## src/rtl/counter_pkg.sv

```systemverilog
// Shared mode and state encodings for the up/down counter family.
// The prescaler option is enabled with the COUNTER_PRESCALE_EN macro.
package counter_pkg;

   localparam logic [1:0] MODE_WRAP    = 2'b00;
   localparam logic [1:0] MODE_SAT     = 2'b01;
   localparam logic [1:0] MODE_ONESHOT = 2'b10;

   typedef enum logic {
      ST_RUN  = 1'b0,
      ST_DONE = 1'b1
   } state_t;

endpackage

```

## src/rtl/counter_prescaler.sv

```systemverilog
// Enable divider for updown_counter_mod: ticks once every (prescale+1) enabled cycles.
// Instantiated only when COUNTER_PRESCALE_EN is defined.
module counter_prescaler #(
   parameter int PRESCALE_W = 4
) (
   input  logic                  clk,
   input  logic                  reset,
   input  logic                  clear,
   input  logic                  enable,
   input  logic [PRESCALE_W-1:0] prescale,
   output logic                  tick
);

   logic [PRESCALE_W-1:0] div_cnt;

   // >= rather than == so a run-time decrease of prescale cannot strand the divider
   assign tick = enable && (div_cnt >= prescale);

   always_ff @(posedge clk) begin
      if (reset || clear) begin
         div_cnt <= '0;
      end else if (enable) begin
         if (div_cnt >= prescale) begin
            div_cnt <= '0;
         end else begin
            div_cnt <= div_cnt + {{(PRESCALE_W-1){1'b0}}, 1'b1};
         end
      end
   end

endmodule

```

## src/rtl/updown_counter_mod.sv

```systemverilog
// Up/down counter with programmable modulus, load, and WRAP/SATURATE/ONESHOT modes.
// Define COUNTER_PRESCALE_EN to add the prescale input and an internal enable divider.
module updown_counter_mod
   import counter_pkg::*;
#(
   parameter int WIDTH      = 8,
   parameter int PRESCALE_W = 4
) (
   input  logic                  clk,
   input  logic                  reset,
   input  logic                  enable,
   input  logic                  up_down,
   input  logic                  load_en,
   input  logic [WIDTH-1:0]      load_val,
   input  logic [WIDTH-1:0]      max_val,
   input  logic [1:0]            mode,
`ifdef COUNTER_PRESCALE_EN
   input  logic [PRESCALE_W-1:0] prescale,
`endif
   output logic [WIDTH-1:0]      count,
   output logic                  pulse,
   output logic                  done
);

   localparam logic [WIDTH-1:0] ONE = {{(WIDTH-1){1'b0}}, 1'b1};

   if (WIDTH < 2 || PRESCALE_W < 1) begin : g_bad_params
      $error("updown_counter_mod: WIDTH must be >= 2 and PRESCALE_W >= 1");
   end

   function automatic logic [WIDTH-1:0] clamp_load(input logic [WIDTH-1:0] v,
                                                   input logic [WIDTH-1:0] top);
      return (v > top) ? top : v;
   endfunction

   state_t           state;
   logic             sat;
   logic             sat_up;
   logic             cnt_edge;
   logic [WIDTH-1:0] term;

`ifdef COUNTER_PRESCALE_EN
   counter_prescaler #(
      .PRESCALE_W(PRESCALE_W)
   ) u_prescaler (
      .clk      (clk),
      .reset    (reset),
      .clear    (load_en),
      .enable   (enable),
      .prescale (prescale),
      .tick     (cnt_edge)
   );
`else
   assign cnt_edge = enable;
`endif

   assign term = up_down ? max_val : '0;

   always_ff @(posedge clk) begin
      if (reset) begin
         count  <= '0;
         pulse  <= 1'b0;
         done   <= 1'b0;
         sat    <= 1'b0;
         sat_up <= 1'b0;
         state  <= ST_RUN;
      end else if (load_en) begin
         count <= clamp_load(load_val, max_val);
         pulse <= 1'b0;
         done  <= 1'b0;
         sat   <= 1'b0;
         state <= ST_RUN;
      end else if (cnt_edge && state == ST_RUN) begin
         pulse <= 1'b0;
         // the saturation latch belongs to one direction; reversing re-arms it
         if (sat_up != up_down) begin
            sat <= 1'b0;
         end
         if (count > max_val) begin
            count <= up_down ? '0 : max_val;
         end else if (count == term) begin
            case (mode)
               MODE_SAT: begin
                  pulse  <= !(sat && (sat_up == up_down));
                  sat    <= 1'b1;
                  sat_up <= up_down;
               end
               MODE_ONESHOT: begin
                  pulse <= 1'b1;
                  done  <= 1'b1;
                  state <= ST_DONE;
               end
               default: begin
                  count <= up_down ? '0 : max_val;
                  pulse <= 1'b1;
               end
            endcase
         end else begin
            count <= up_down ? (count + ONE) : (count - ONE);
         end
      end else begin
         pulse <= 1'b0;
      end
   end

endmodule

```

## config.mk

```make
export PLATFORM = asap7
export DESIGN_NAME = updown_counter_mod
export DESIGN_NICKNAME = d
export VERILOG_FILES = /design/src/rtl/counter_pkg.sv /design/src/rtl/counter_prescaler.sv /design/src/rtl/updown_counter_mod.sv
export SDC_FILE = /design/constraint.sdc
export NUM_CORES = 1
export LEC_CHECK = 0
export ABC_AREA = 1
export BUFFER_PORTS_ARGS = -buffer_cell BUFx2_ASAP7_75t_R
export CAP_MARGIN = 10
export CORE_MARGIN = 1.2
export CORE_UTILIZATION = 53
export CORNER = TC
export CTS_CLUSTER_DIAMETER = 25
export DETAILED_ROUTE_END_ITERATION = 6
export PLACE_DENSITY = 0.79
export SLEW_MARGIN = 20
export SYNTH_ARGS = -nofsm -noshare
export SYNTH_HDL_FRONTEND = slang
export SYNTH_HIERARCHICAL = 1
export SYNTH_MINIMUM_KEEP_SIZE = 0
export SYNTH_SLANG_ARGS = --single-unit
```

## constraint.sdc

```tcl
# times in ps, capacitances in fF
create_clock -name clk -period 290 [get_ports clk]
set_clock_uncertainty 20 [all_clocks]
set_input_delay 43.5 -clock clk [delete_from_list [all_inputs] [get_ports clk]]
set_output_delay 43.5 -clock clk [all_outputs]
set_load 2 [all_outputs]
```

==> reports/metrics.csv, run 1 <==
stage,metric,value,unit
setup_path,crit path launch,count[5],
detailed_routing,Routed wire per std cell,1.476,microns
die,Initial Util,56.66,%
pwr,sequential group share of total power,19.5,%
yosys,largest cells by area after synthesis,"AOI21x1 15%, NAND2x1 13%, DFFHQNx1 11%, XOR2x2 8.7%, NOR2x1 8.3%",
yosys,main combinational cell family by area after synthesis,simple AND/OR/NAND/NOR gates,
cts,htree depth,1,
detailed_routing,final WL,623,microns
setup_path,Worst Path Required,300,ps
detailed_routing,Residual DRC,0,
detailed_routing,via count,2468,
pwr,leakage,32.03,nW
pwr,peak supply drop,2.288,mV
hold_path,HP Class,in2reg,
setup_path,critical path depth,11,
timing,Final Critical Period,308.2,ps
global_routing,total track usage,7.883,%
timing,Finish-stage setup viols,8,
die,I/O pins,33,
pwr,Pwr per Cell Area,8098,nW/um^2
detailed_routing,M4 WL post-DR,54,microns
run_status,violated checks,setup timing,
yosys,Ys Warns,32,
setup_path,cell family with most CP delay,simple AND/OR/NAND/NOR gates,
setup_path,Reg2Reg Setup Slack,-18,ps
placed_design,routability cong.,0.5318,
yosys,asr flop ratio synth,0,%
setup_path,reg2reg start,count[5],
cts,Worst-Skew Late Latency,43,ps
yosys,complex-gate fraction of the synthesized area,27.68,%
global_routing,vias in the first global route,2469,
yosys,simple-gate share of the synthesized area,34.35,%
yosys,syn_nets,317,
timing,PnR worst setup slack,-18.20,ps
timing,worst slew pin tran,66.94,ps
cells_and_area,Layout fillers,324,
yosys,share of Yosys cell area claimed by the top area cell type,15.21,%
pwr,Net Sw Frac,43.92,%
cells_and_area,Layout Nets,393,
yosys,"top cells by count, synth","48 x NAND2x1, 43 x INVx1, 41 x AOI21x1, 30 x NOR2x1, 17 x XOR2x2",
setup_path,"Cell Chain, Critical Path",NAND2x1 > INVx1 > NOR2x1 > NAND2x1 > NOR2x1 > NAND3x1 > AOI21x1 > BUFx6f > AOI21x1 > OAI21x1 > AOI21x1,
setup_path,CP Capture Point,count[1],
pwr,switching pwr,0.0001403,W
placed_design,dpl cells,411,
setup_path,CP dominant cell by count,AOI21x1,
global_routing,first-pass GRT wire length,1.039,mm
setup_path,CP startpoint kind,register,
detailed_routing,Pre-Repair DR Iteration Count,3,
yosys,adder-cell share of the synthesized area,0.6490,%
die,Core Region,55.51,sq um
pwr,internal power,0.0001791,W
yosys,cell with the most instances after synthesis,NAND2x1,
timing,fin crit share,106.3,%
cells_and_area,Multi-input gate area,24.20,sq um
yosys,"Distinct cells, synth",29,
yosys,"Seq/Total Area, Yosys",11.13,%
yosys,Mapped Cells,293,
setup_path,Register-to-Register Path Depth,11,
timing,FMAX,3245,MHz
timing,Final Hold Fails,0,
timing,Final Max Tran Viols,0,
cts,maximum buffer depth of the clock tree,2,
setup_path,CP peak stage delay,71,ps
run,max-cap viol count,0,
pwr,Clk pwr share,11.0,%
setup_path,Bufs and invs on worst path,2,
timing,RSZ-0062 raised after global routing,yes,
cts,CTS tree,done,
yosys,xor/xnor share of the synthesized area,13.91,%
setup_path,Worst Setup End Kind,register,
detailed_routing,initial DRC count,17,
die,Die Footprint,102.1,sq um
timing,Hold WS,6.244,ps
detailed_routing,M3 routed WL,336,microns
cts,clock sink count,12,
die,Die Ht,10.10,microns
cts,total CTS buffers,3,
cells_and_area,share of cells above drive strength 1,42.39,%
pwr,Logic pwr share,69.5,%
timing,headroom to the max-slew limit,79.08,%
cells_and_area,sequential cell area,3.514,sq um
detailed_routing,post-route ant nets,0,
yosys,"Top FF cell, synth",DFFHQNx1,
die,Die Wd,10.10,microns
cts,"CTS clk-pin slew, worst paths",27,ps
die,number of core rows,27,
placed_design,IO Port Bufs,32,
cells_and_area,Finished Layout Cells,422,
cts,clk root buf,BUFx2,
cells_and_area,ant diodes,0,
global_routing,largest net degree at the start of global routing,11,
global_routing,grt ovf,0,
placed_design,HPWL Detailed,545.2,microns
run_status,status,"complete, but fails checks",
yosys,Mapped Avg Cell Area,0.1073,sq um
yosys,Syn Std Cell Area,31.45,sq um
yosys,dominant cell type by area after synthesis,AOI21x1,
setup_path,Crit Path Class,reg2reg,
yosys,synthesized flop and latch total,12,
setup_path,reg2reg end,count[1],
setup_path,CP Data Arrival Time,318,ps
detailed_routing,via/cell ratio,5.848,
setup_path,slowest library cell on the worst path,DFFHQNx1,
hold_path,Worst Hold Depth,3,
detailed_routing,M2 Wirelength,216,microns
detailed_routing,Max Used Layer,M5,
setup_path,crit path max fanout,5,
cells_and_area,Layout area overhead,25.41,%
[sequential cells by signal, indices dropped and copies added, names as in the netlist]
signal  count
count       8
pulse       1
sat         1
sat_up      1
state       1
[layout make-up]
| type | count | area share (%) |
|---|---|---|
| multi-input cells | 217 | 61.37 |
| flip-flops and latches | 12 | 8.909 |
| inverters | 46 | 5.545 |
| well taps | 54 | 3.993 |
| repair buffers | 89 | 19.33 |
| clock buffers | 4 | 0.8503 |
[layout by cell type (no fill, tap or decap), drive strengths merged]
master and n:
AND2 5, AND3 4, AO21 11, AO22 1, AOI21 41, BUF 93
DFFHQN 12, FA 1, INV 46, NAND2 55, NAND3 4, NOR2 34
NOR3 2, OA21 8, OAI21 16, OAI22 1, OR2 6, OR4 1
XNOR2 7, XOR2 20
[per-stage QoR]
| stage | setup TNS (ps) | setup WS, ps | util [%] | power, W | cell area, sq um |
|---|---|---|---|---|---|
| 3_3_place_gp | -301.5 | -40.70 | 69.14 | 0.0002769 | 38.37 |
| 2_1_floorplan | -84.75 | -12.11 | - | 0.0002321 | 31.62 |
| 3_5_place_dp | -342.3 | -46.70 | 69.14 | 0.0002797 | 38.37 |
| 4_1_cts | -105.4 | -15.89 | 70.79 | 0.0003182 | 39.29 |
| 6_report | -115.4 | -18.20 | 71.05 | 0.0003194 | 39.44 |
| 5_1_grt | -207.7 | -29.62 | 71.05 | 0.0003312 | 39.44 |
[routing by layer]
| metal | track usage [%] | vias up |
|---|---|---|
| M4 | 2.177 | 17 |
| M2 | 15.74 | 1293 |
| M7 | 0 | - |
| M5 | 1.339 | 0 |
| M1 | - | 1049 |
| M6 | 0 | 0 |
| M3 | 18.29 | 109 |
[cells by family after synthesis]
| kind of cell | Yosys count |
|---|---|
| adder cells (fa/ha/maj) | 1 |
| AO/OA/AOI/OAI | 78 |
| AND/OR/NAND/NOR | 111 |
| buffers and inverters | 64 |
| XOR/XNOR | 27 |
| flip-flops | 12 |
[tightest hold or removal path, cell delays in order]
cell and delay, ps:
BUFx2 13, BUFx2 20, AOI21x1 9
[power groups by stage]
stage | Clock [W] | Combinational, W | Sequential [W]
floorplan | 0 | 0.000172 | 0.0000603
finish | 0.0000353 | 0.000222 | 0.0000622
global route | 0.0000369 | 0.000232 | 0.0000626
detailed placement | 0 | 0.000216 | 0.0000641
CTS | 0.0000355 | 0.000220 | 0.0000623
global placement | 0 | 0.000213 | 0.0000642
[worst min-delay path by stage]
stage / startpoint / to / slack, ps
2_1_floorplan: reset / count[7] / 18
3_3_place_gp: state / state / 37
3_5_place_dp: state / state / 37
4_1_cts: reset / count[7] / 6
5_1_grt: reset / sat_up / 6
6_report: reset / sat_up / 6
[repair_timing]
action	in CTS	in global routing
gates cloned	1	0
resized for setup	5	1
hold buffers	1	0
setup buffers	4	2
pin swaps	11	13
hold endpoints to repair	2	0
endpoints found under the setup margin	8	8
Power figures use the tool's default switching activity.
==> run 2, diff against run 1 <==
Settings changed: ABC_AREA 1 to 0, SYNTH_HIERARCHICAL 1 to not set, SYNTH_MINIMUM_KEEP_SIZE 0 to not set.
==> reports/metrics.csv, run 2 <==
stage,metric,value,unit,change
pwr,peak supply drop,2.261,mV,was 2.288 mV
run_status,violated checks,setup timing,,unchanged
cts,htree depth,1,,unchanged
die,Die Ht,9.798,microns,was 10.10 microns
yosys,synthesized flop and latch total,12,,unchanged
cts,maximum buffer depth of the clock tree,2,,unchanged
yosys,syn_nets,275,,was 317
placed_design,Place WS,-71.25,ps,was -46.70 ps
timing,FMAX,2719,MHz,was 3245 MHz
yosys,cell with the most instances after synthesis,INVx1,,was NAND2x1
yosys,dominant cell type by area after synthesis,DFFHQNx1,,was AOI21x1
die,Die Wd,9.798,microns,was 10.10 microns
yosys,"top cells by count, synth","27 x INVx1, 21 x AO21x1, 18 x AND2x2, 14 x NAND2x1",,"was 48 x NAND2x1, 43 x INVx1, 41 x AOI21x1, 30 x NOR2x1, 17 x XOR2x2"
global_routing,vias in the first global route,2504,,was 2469
detailed_routing,Pre-Repair DR Iteration Count,4,,was 3
placed_design,IO Port Bufs,32,,unchanged
run,max-cap viol count,0,,unchanged
timing,Final Critical Period,367.8,ps,was 308.2 ps
cells_and_area,Finished Layout Cells,386,,was 422
global_routing,total track usage,8.882,%,was 7.883%
cells_and_area,largest register by flop count,count,,unchanged
yosys,Mapped Cells,251,,was 293
die,Core Region,51.55,sq um,was 55.51 sq um
cells_and_area,number of flip-flops in the largest register,8,,unchanged
yosys,"Seq/Total Area, Yosys",12.06,%,was 11.13%
setup_path,CP Data Arrival Time,390,ps,was 318 ps
die,I/O pins,33,,unchanged
pwr,Pwr per Cell Area,8254,nW/um^2,was 8098 nW/um^2
placed_design,routability cong.,0.5447,,was 0.5318
die,Die Footprint,96.00,sq um,was 102.1 sq um
setup_path,crit path max fanout,8,,was 5
detailed_routing,Routed wire per std cell,1.819,microns,was 1.476 microns
detailed_routing,post-route ant nets,0,,unchanged
detailed_routing,initial DRC count,45,,was 17
timing,PnR worst setup slack,-77.76,ps,was -18.20 ps
cells_and_area,ant diodes,0,,unchanged
detailed_routing,via/cell ratio,6.964,,was 5.848
timing,RSZ-0062 raised after global routing,yes,,unchanged
cells_and_area,share of cells above drive strength 1,53.89,%,was 42.39%
timing,Final Hold Fails,0,,unchanged
cts,Worst-Skew Late Latency,43,ps,about the same
cells_and_area,post-route cell area,37.75,sq um,was 39.44 sq um
setup_path,Crit Path Class,reg2reg,,unchanged
yosys,"Distinct cells, synth",42,,was 29
hold_path,HP Class,in2reg,,unchanged
cts,total CTS buffers,3,,unchanged
global_routing,grt ovf,0,,unchanged
yosys,share of Yosys cell area claimed by the top area cell type,12.06,%,was 15.21%
yosys,asr flop ratio synth,0,%,unchanged
yosys,"Top FF cell, synth",DFFHQNx1,,unchanged
cts,clock sink count,12,,unchanged
cts,"CTS clk-pin slew, worst paths",25,ps,was 27 ps
setup_path,Worst Path Required,312,ps,was 300 ps
die,Initial Util,56.28,%,was 56.66%
detailed_routing,final WL,702,microns,was 623 microns
yosys,largest cells by area after synthesis,"DFFHQNx1 12%, XNOR2x2 6.6%, AO21x1 6.3%, AND2x2 5.4%, NAND2x1 4.2%",,"was AOI21x1 15%, NAND2x1 13%, DFFHQNx1 11%, XOR2x2 8.7%, NOR2x1 8.3%"
setup_path,Worst Setup End Kind,register,,unchanged
cells_and_area,"commonest non-fill, non-tap cells in the layout","58 x BUFx3, 35 x BUFx2, 27 x INVx1, 21 x AO21x1, 18 x AND2x2",,"was 50 x BUFx3, 46 x NAND2x1, 41 x AOI21x1, 40 x INVx1, 36 x BUFx2"
placed_design,placed cell area,36.30,sq um,was 38.37 sq um
cts,clk root buf,BUFx2,,unchanged
setup_path,CP startpoint kind,register,,unchanged
placed_design,HPWL Detailed,575.6,microns,was 545.2 microns
cells_and_area,Layout Nets,359,,was 393
pwr,leakage,32.94,nW,was 32.03 nW
cells_and_area,Layout area overhead,30.10,%,was 25.41%
yosys,Ys Warns,1,,was 32
yosys,Mapped Avg Cell Area,0.1156,sq um,was 0.1073 sq um
cells_and_area,"most common cell after layout, fill and taps aside",BUFx3,,unchanged
cts,CTS tree,done,,unchanged
timing,Final Max Tran Viols,0,,unchanged
run_status,status,"complete, but fails checks",,unchanged
detailed_routing,Residual DRC,0,,unchanged
global_routing,largest net degree at the start of global routing,24,,was 11
cts,cts hold-fix bufs,0,,was 1
die,number of core rows,26,,was 27
timing,fin crit share,126.8,%,was 106.3%
global_routing,first-pass GRT wire length,1.136,mm,was 1.039 mm
timing,worst slew pin tran,83.34,ps,was 66.94 ps
timing,Finish-stage setup viols,12,,was 8
placed_design,dpl cells,374,,was 411
detailed_routing,via count,2688,,was 2468
yosys,Syn Std Cell Area,29.01,sq um,was 31.45 sq um
timing,headroom to the max-slew limit,73.95,%,was 79.08%
run 2: logic make-up (layout without fill, tap and decap cells):
logic type,count (synthesis),in the layout,synth area share [%]
AO/OA/AOI/OAI,84,84,37.49
adder cells (fa/ha/maj),3,3,1.608
XOR/XNOR,19,19,10.60
flip-flops,12,12,12.06
buffers and inverters,48,131,11.01
AND/OR/NAND/NOR,85,85,27.24
run 2: where the power goes:
| part | leakage (nW) | internal, W | switching, W |
|---|---|---|---|
| clock | 0.341 | 0.0000169 | 0.0000183 |
| combinational | 29.9 | 0.000118 | 0.0000958 |
| sequential | 2.69 | 0.0000563 | 0.00000650 |
run 2: final cells by class:
type / instances / area [sq um]
timing repair buffer: 99 / 8.719
clock buffer: 4 / 0.3353
tap: 52 / 1.516
fill: 259 / 13.81
sequential: 12 / 3.499
multi-input combinational: 191 / 22.44
inverter: 28 / 1.239
run 2: routing by layer:
metal	routed length (microns)	vias to the layer above	track usage, %
M7	0	-	0
M6	0	0	0
M5	19	0	2.462
M4	66	21	1.582
M3	359	160	19.32
M2	256	1447	19.05
M1	-	1060	-
run 2: critical path, stage by stage (launching register included):
cell and delay, ps:
DFFHQNx1 71, BUFx3 27, INVx2 7, OR5x1 46, AO21x1 24, OR3x2 51
BUFx6f 27, OA211x2 36, AO211x2 24, AO32x1 30
run 2: path summary, 6_finish.rpt:
kind / from / to / slack [ps] / cells past startpoint
hold reg to reg: sat / sat / 46 / 2
setup reg to reg: count[4] / count[2] / -78 / 9
setup / recovery: count[4] / count[2] / -78 / 9
hold / removal: reset / count[3] / 18 / 3
run 2: what timing repair did:
item                                    4_1_cts  5_1_grt
endpoints found under the setup margin       12       12
pin swaps                                     8        6
setup buffers                                 4        4
resized for setup                             7        2
run 2: stage by stage:
step	total power (W)	hold WS [ps]	TNS (ps)	util [%]
floorplan	0.0002131	39.50	-699.5	-
global placement	0.0002666	45.28	-659.6	70.42
detailed placement	0.0002683	47.04	-711.2	70.42
CTS	0.0003061	15.77	-752.7	72.43
global route	0.0003221	17.73	-839.9	73.22
finish	0.0003116	18.25	-799.4	73.22
==> run 3, diff against run 2 <==
Settings changed: CORE_UTILIZATION 53 to 59, PLACE_DENSITY 0.79 to 0.81.
Clock period 290 ps to 394 ps, I/O delays scaled along.
==> reports/metrics.csv, run 3 (synthesized netlist as in run 2, its figures left out) <==
stage,metric,value,unit,change
cts,"CTS clk-pin slew, worst paths",24,ps,was 25 ps
cells_and_area,Layout area overhead,13.82,%,was 30.10%
die,Die Ht,9.412,microns,was 9.798 microns
die,I/O pins,33,,unchanged
cells_and_area,Layout fillers,277,,was 259
setup_path,CP peak stage delay,72,ps,was 71 ps
timing,FMAX,2659,MHz,was 2719 MHz
placed_design,HPWL Detailed,541,microns,was 575.6 microns
cells_and_area,final core occ,70.23,%,was 73.22%
run_status,status,completed,,"was complete, but fails checks"
cells_and_area,ant diodes,0,,unchanged
die,Die Footprint,88.59,sq um,was 96.00 sq um
cts,post-CTS sizing,0,,was 7
setup_path,slowest library cell on the worst path,DFFHQNx1,,unchanged
cts,total CTS buffers,3,,unchanged
detailed_routing,Pre-Repair DR Iteration Count,4,,unchanged
pwr,Pwr per Cell Area,6141,nW/um^2,was 8254 nW/um^2
cells_and_area,Finished Layout Cells,338,,was 386
cells_and_area,Layout Nets,313,,was 359
setup_path,Worst Path Required,413,ps,was 312 ps
setup_path,CP startpoint kind,register,,unchanged
cells_and_area,largest register by flop count,count,,unchanged
placed_design,IO Port Bufs,32,,unchanged
detailed_routing,initial DRC count,44,,was 45
detailed_routing,Routed wire per std cell,1.926,microns,was 1.819 microns
global_routing,vias in the first global route,2338,,was 2504
cells_and_area,Multi-input gate area,22.32,sq um,was 22.44 sq um
detailed_routing,via/cell ratio,7.293,,was 6.964
timing,PnR worst setup slack,17.92,ps,was -77.76 ps
timing,Final Max Tran Viols,0,,unchanged
global_routing,grt ovf,0,,unchanged
cts,maximum buffer depth of the clock tree,2,,unchanged
setup_path,"Cell Chain, Critical Path",XNOR2x1 > OR5x1 > OA21x2 > OR3x2 > AOI221x1 > NOR2x1 > AO221x2,,was BUFx3 > INVx2 > OR5x1 > AO21x1 > OR3x2 > BUFx6f > OA211x2 > AO211x2 > AO32x1
die,number of core rows,25,,was 26
cells_and_area,"commonest non-fill, non-tap cells in the layout","35 x BUFx2, 27 x INVx1, 21 x AO21x1, 21 x BUFx3, 18 x AND2x2",,"was 58 x BUFx3, 35 x BUFx2, 27 x INVx1, 21 x AO21x1, 18 x AND2x2"
cts,clk root buf,BUFx2,,unchanged
global_routing,largest net degree at the start of global routing,16,,was 24
detailed_routing,post-route ant nets,0,,unchanged
detailed_routing,Residual DRC,0,,unchanged
timing,fin crit share,95.45,%,was 126.8%
cells_and_area,"most common cell after layout, fill and taps aside",BUFx2,,was BUFx3
run,max-cap viol count,0,,unchanged
die,Initial Util,61.71,%,was 56.28%
cts,Worst-Skew Late Latency,42,ps,was 43 ps
timing,Final Hold Fails,0,,unchanged
cts,htree depth,1,,unchanged
timing,setup TNS,0,ps,was -799.4 ps
placed_design,dpl cells,334,,was 374
setup_path,crit path max fanout,9,,was 8
timing,Finish-stage setup viols,0,,was 12
placed_design,Place WS,9.563,ps,was -71.25 ps
pwr,leakage,25.43,nW,was 32.94 nW
setup_path,Worst Setup End Kind,register,,unchanged
cts,Setup Buffers After CTS,0,,was 4
die,Core Region,47.02,sq um,was 51.55 sq um
cells_and_area,sequential cell area,3.499,sq um,unchanged
timing,worst slew pin tran,99.29,ps,was 83.34 ps
global_routing,total track usage,9.250,%,was 8.882%
setup_path,CP Data Arrival Time,395,ps,was 390 ps
cts,clock sink count,12,,unchanged
detailed_routing,final WL,651,microns,was 702 microns
placed_design,routability cong.,0.5068,,was 0.5447
detailed_routing,M4 WL post-DR,69,microns,was 66 microns
timing,Final Critical Period,376.1,ps,was 367.8 ps
cells_and_area,share of cells above drive strength 1,45.83,%,was 53.89%
hold_path,HP Class,in2reg,,unchanged
detailed_routing,M3 routed WL,339,microns,was 359 microns
cells_and_area,number of flip-flops in the largest register,8,,unchanged
detailed_routing,M2 Wirelength,225,microns,was 256 microns
pwr,peak supply drop,1.213,mV,was 2.261 mV
timing,headroom to the max-slew limit,68.97,%,was 73.95%
detailed_routing,via count,2465,,was 2688
cts,cts hold-fix bufs,0,,unchanged
die,Die Wd,9.412,microns,was 9.798 microns
setup_path,Crit Path Class,reg2reg,,unchanged
timing,RSZ-0062 raised after global routing,no,,was yes
cts,CTS tree,done,,unchanged
global_routing,first-pass GRT wire length,1.059,mm,was 1.136 mm
## run 3: per-layer routing
layer	vias to the layer above	part of all wire, %	global-route usage, %
M6	0	0	0
M1	966	-	-
M2	1312	35	19.17
M7	-	0	0
M4	21	11	2.222
M5	0	2.6	2.360
M3	166	52	20.42
## run 3: area by class of cell
| type | count | area share, % |
|---|---|---|
| tap | 50 | 4.415 |
| clock buffer | 4 | 1.015 |
| timing repair buffer | 53 | 12.63 |
| multi-input combinational | 191 | 67.59 |
| inverter | 28 | 3.753 |
| sequential | 12 | 10.60 |
## run 3: path summary, 6_finish.rpt
check	end	from	cells past startpoint	slack, ps
setup reg to reg	count[1]	count[4]	7	18
setup / recovery	count[1]	count[4]	7	18
hold reg to reg	state	state	1	42
hold / removal	count[3]	reset	3	32
## run 3: worst max-delay path, delay by kind of cell, from the launching register on
kind	cells	cell delay, ps
simple gates	3	129
compound gates	3	113
flops	1	72
xor+xnor	1	36
## run 3: power breakdown
group	leakage (nW)	internal, W	switching, W
logic	22.4	0.0000664	0.0000643
clock network	0.341	0.0000124	0.0000128
registers	2.69	0.0000414	0.00000546
total	25.4	0.000120	0.0000825
## run 3: per-stage QoR
step	area, sq um	power [W]	hold slack, ps
5_1_grt	33.02	0.0002095	32.90
6_report	33.02	0.0002028	31.80
4_1_cts	33.02	0.0002021	31.95
2_1_floorplan	29.01	0.0001568	39.46
3_5_place_dp	32.69	0.0001781	42.57
3_3_place_gp	32.69	0.0001768	41.72
